===== src/rtl/decimal_countdown_timer.sv =====
// Two-digit BCD countdown timer with load, start/resume and pause.
// A prescaler divides the clock into decrement ticks; all outputs are registered.
//
// state   | meaning
// --------+-------------------------------------------------------------
// IDLE    | count loaded or reset, waiting for start
// RUN     | prescaler advancing, digits decrement on each tick
// PAUSED  | prescaler and digits frozen, start resumes
// EXPIRED | count reached 00, held until load or reset
module decimal_countdown_timer #(
  parameter int TICK_DIV = 50000000
) (
  input  logic       clock,
  input  logic       reset,
  input  logic       load,
  input  logic [3:0] load_tens,
  input  logic [3:0] load_ones,
  input  logic       start,
  input  logic       pause,
  output logic [3:0] tens,
  output logic [3:0] ones,
  output logic       running,
  output logic       done,
  output logic       time_up
);

  localparam int PW = (TICK_DIV > 1) ? $clog2(TICK_DIV) : 1;
  localparam logic [PW-1:0] PRE_LAST = PW'(TICK_DIV - 1);

  typedef enum logic [1:0] {
    IDLE    = 2'd0,
    RUN     = 2'd1,
    PAUSED  = 2'd2,
    EXPIRED = 2'd3
  } state_t;

  state_t        state;
  logic [PW-1:0] prescaler;
  logic          tick;
  logic          count_zero;

  assign tick       = (state == RUN) && (prescaler == PRE_LAST);
  assign count_zero = (tens == 4'd0) && (ones == 4'd0);

  function automatic logic [3:0] clamp_digit(input logic [3:0] d);
    return (d > 4'd9) ? 4'd9 : d;
  endfunction

  always_ff @(posedge clock or posedge reset) begin
    if (reset) begin
      state     <= IDLE;
      prescaler <= '0;
      tens      <= 4'd0;
      ones      <= 4'd0;
      running   <= 1'b0;
      done      <= 1'b0;
      time_up   <= 1'b0;
    end else begin
      done <= 1'b0;
      if (load) begin
        state     <= IDLE;
        prescaler <= '0;
        tens      <= clamp_digit(load_tens);
        ones      <= clamp_digit(load_ones);
        running   <= 1'b0;
        time_up   <= 1'b0;
      end else begin
        case (state)
          IDLE: begin
            if (start && !count_zero) begin
              state     <= RUN;
              prescaler <= '0;
              running   <= 1'b1;
            end
          end
          RUN: begin
            // Pause wins over a coincident tick so the frozen count is exact.
            if (pause) begin
              state   <= PAUSED;
              running <= 1'b0;
            end else if (tick) begin
              prescaler <= '0;
              if (ones != 4'd0) begin
                ones <= ones - 4'd1;
                if (tens == 4'd0 && ones == 4'd1) begin
                  state   <= EXPIRED;
                  running <= 1'b0;
                  done    <= 1'b1;
                  time_up <= 1'b1;
                end
              end else if (tens != 4'd0) begin
                ones <= 4'd9;
                tens <= tens - 4'd1;
              end
            end else begin
              prescaler <= prescaler + 1'b1;
            end
          end
          PAUSED: begin
            if (start) begin
              state   <= RUN;
              running <= 1'b1;
            end
          end
          EXPIRED: begin
            state <= EXPIRED;
          end
          default: begin
            state   <= IDLE;
            running <= 1'b0;
            time_up <= 1'b0;
          end
        endcase
      end
    end
  end

endmodule


===== config.mk =====
export PLATFORM = ihp-sg13g2
export DESIGN_NAME = decimal_countdown_timer
export DESIGN_NICKNAME = d
export VERILOG_FILES = /design/src/rtl/decimal_countdown_timer.sv
export SDC_FILE = /design/constraint.sdc
export NUM_CORES = 1
export LEC_CHECK = 0
export ABC_AREA = 1
export BUFFER_PORTS_ARGS = -buffer_cell sg13g2_buf_1
export CORE_MARGIN = 25
export CORE_UTILIZATION = 35
export DETAILED_ROUTE_END_ITERATION = 6
export PLACE_DENSITY = 0.56
export REMOVE_ABC_BUFFERS = 1
export SYNTH_ARGS = -nofsm -noshare
export SYNTH_HDL_FRONTEND = slang
export SYNTH_SLANG_ARGS = --single-unit

===== constraint.sdc =====
create_clock -name clock -period 1.4 [get_ports clock]
set_input_delay 0.28 -clock clock [delete_from_list [all_inputs] [get_ports clock]]
set_output_delay 0.28 -clock clock [all_outputs]
set_load 0.005 [all_outputs]

==> flow_metrics.tcl <==
set metrics [dict create \
    dp_slack_ns 0.0672 \
    drive_above_1_share_pct 10.1 \
    diodes 0 \
    synth_xor_area_share_pct 0.670 \
    worstMarginPinSlew_ns 0.232 \
    postRouteAntennaNets 0 \
    slew_headroom_pct 90.8 \
    dp.cells 386 \
    worstPathRequired_ns 1.51 \
    h-tree-depth 3 \
    yosys.cell_count.top_type "nand2_1" \
    io_buffers 23 \
    clk_pin_slew_ns 0.04 \
    cts_sinks 39 \
    setup_violations 0 \
    postCtsHoldBufs 0 \
    clock-root-buffer "buf_4" \
    ys_seq_area_share_pct 44.1 \
    fp.dieH_um 161 \
    tritoncts "built" \
    p_per_area_nw_per_um2 580 \
    grt_pass1_vias 2352 \
    fill_cells 817 \
    vias 2287 \
    final_core_util_pct 39.9 \
    post-route-min-period_ns 1.25 \
    netlist_instances 339 \
    netlist_area_um2 4330 \
    cts_buffer_depth 2 \
    maxCapViolCount 0 \
    status "finished, final reports clean" \
    layout_setup_ws_ns 0.152 \
    synthTopCellsByArea "dfrbpq_1 44%, nand2_1 15%, nor2_1 6.9%" \
    hpwl_um 6630 \
    drtIter0Drc 105 \
    post-route-period-util_pct 89.2 \
    path_max_fanout 5 \
    area_growth_syn_to_layout_pct 11.6 \
    core_area_um2 12100 \
    routed_wirelength_um 8340 \
    ioPinCount 24 \
    synth_compound_area_share_pct 8.50 \
    avgSynthCellArea_um2 12.8 \
    yosysWarnings 1 \
    grt_pass1_wl_um 13800 \
    grt_antenna_before_repair 0 \
    synth_cell_types 24 \
    initial_core_util_pct 35.8 \
    clock_latency_ns 0.23 \
    synth_commonest_cells "89 x nand2_1, 47 x inv_1, 41 x nor2_1" \
    track_usage_pct 4.63 \
    hold_viol 0 \
    final_nets 412 \
    p_leak_nw 461 \
    power_mw 2.80 \
    critPathLaunchType "flop" \
    vdd_ir_drop_max_mv 5.79 \
    cp_slowest_cell "dfrbpq_1" \
    die_w_um 161 \
    tap_cells 0 \
    drc_errors 0 \
    crit_chain "inv_1 > nand2_1 > nor3_1 > nand2_1 > nor2_1 > nand4_1 > nand2_2 > buf_1 > nand3_1 > nand2_1" \
    viasPerCell 5.75 \
    hp-class "reg -> reg" \
    synth_top_area_share_pct 44.1 \
    synth_seq_cells 39 \
    cpPeakStageDelay_ns 0.21 \
    rsz0062_at_grt "true" \
    routabilityCongestion 0.509 \
    die-area_um2 26000 \
    drv_fanout 0 \
    yosys.area.top_type "dfrbpq_1" \
    critPathMostFrequentCell "nand2_1" \
    grt.overflow.total 0 \
    skew_ns 0.00339 \
    end_kind "flop" \
    maxClockFrequency_mhz 801 \
    crit_type "reg -> reg" \
    crit_arrival_ns 1.36 \
    synthSimpleGateAreaFrac_pct 38.8 \
    synth_comb_area_leader "simple AND/OR/NAND/NOR gates" \
    drt_pass1_iterations 4 \
    synth_ff_type "dfrbpq_1" \
    grt_start_max_net_pins 9 \
    row_count 29 \
    cts_buffers 9 \
    fin_cells 398 \
    wl_per_cell_um 21.0 \
    synthMuxAreaShare_pct 0 \
    slew_violations 0 \
]
[flip-flops by register name, indices dropped and copies added (netlist names)]
register and count:
done 1, ones 4, prescaler 26, running 1, state 2, tens 4
time_up 1
[cell type report]
class                   instances  area, um2  share of cell area [%]
clock inverters                 1       5.44                   0.113
clock buffers                   9        131                    2.70
repair buffers                 55        430                    8.90
flip-flops and latches         39       1910                    39.6
multi-input cells             245       2080                    43.1
inverters                      49        270                    5.60
[metrics by stage]
stage	TNS [ns]	cell area, um2	hold WS, ns
6_report	0	4830	0.295
3_3_place_gp	0	4650	0.280
4_1_cts	0	4790	0.295
2_1_floorplan	0	4260	0.270
5_1_grt	-0.00356	4830	0.322
3_5_place_dp	0	4650	0.283
[metal layers]
metal   global-route usage (%)  wire length [um]  vias up
Metal5                       0                 0        -
Metal4                       0               212        0
Metal3                    7.42              3760       47
Metal2                    11.5              4370     1001
Metal1                       -                 -     1239
[critical path, delay by kind of cell (launching register included)]
| kind | cells | cell delay [ns] |
|---|---|---|
| simple gates | 8 | 0.71 |
| flops | 1 | 0.21 |
| buf+inv | 2 | 0.21 |
[logic make-up (layout without fill, tap and decap cells)]
family | Yosys count | count (layout)
xor+xnor | 2 | 2
flops | 39 | 39
simple gates | 204 | 204
compound gates | 39 | 39
buf+inv | 55 | 114
[what timing repair did]
action	CTS	global route
setup buffers	0	2
resized for setup	0	5
endpoints found under the setup margin	0	7
[worst paths after layout]
path | slack, ns | to | from | cells past startpoint
setup / recovery | 0.15 | tens[1] | prescaler[11] | 10
hold / removal | 0.29 | prescaler[23] | prescaler[23] | 2
setup reg to reg | 0.15 | tens[1] | prescaler[11] | 10
hold reg to reg | 0.29 | prescaler[23] | prescaler[23] | 2
max in group asynchronous | 0.65 | prescaler[6] | reset | 4
min in group asynchronous | 0.38 | prescaler[25] | reset | 2
[power breakdown]
part | internal [mW] | total [mW] | switching (mW)
clock network | 0.238 | 0.493 | 0.255
logic | 0.206 | 0.559 | 0.353
registers | 1.68 | 1.75 | 0.0748
[cells in the final DEF (no fill, tap or decap)]
| cell | count |
|---|---|
| a21o_1 | 1 |
| a21oi_1 | 17 |
| a22oi_1 | 6 |
| and2_1 | 1 |
| buf_1 | 46 |
| buf_2 | 8 |
| buf_4 | 9 |
| buf_8 | 1 |
| dfrbpq_1 | 38 |
| dfrbpq_2 | 1 |
| inv_1 | 48 |
| inv_2 | 2 |
| nand2_1 | 88 |
| nand2_2 | 8 |
| nand2b_1 | 3 |
| nand3_1 | 30 |
| nand3b_1 | 1 |
| nand4_1 | 9 |
| nor2_1 | 40 |
| nor2_2 | 8 |
| nor2b_1 | 4 |
| nor2b_2 | 1 |
| nor3_1 | 9 |
| nor3_2 | 2 |
| o21ai_1 | 15 |
| xnor2_1 | 2 |
(Power assumes the default switching activity.)
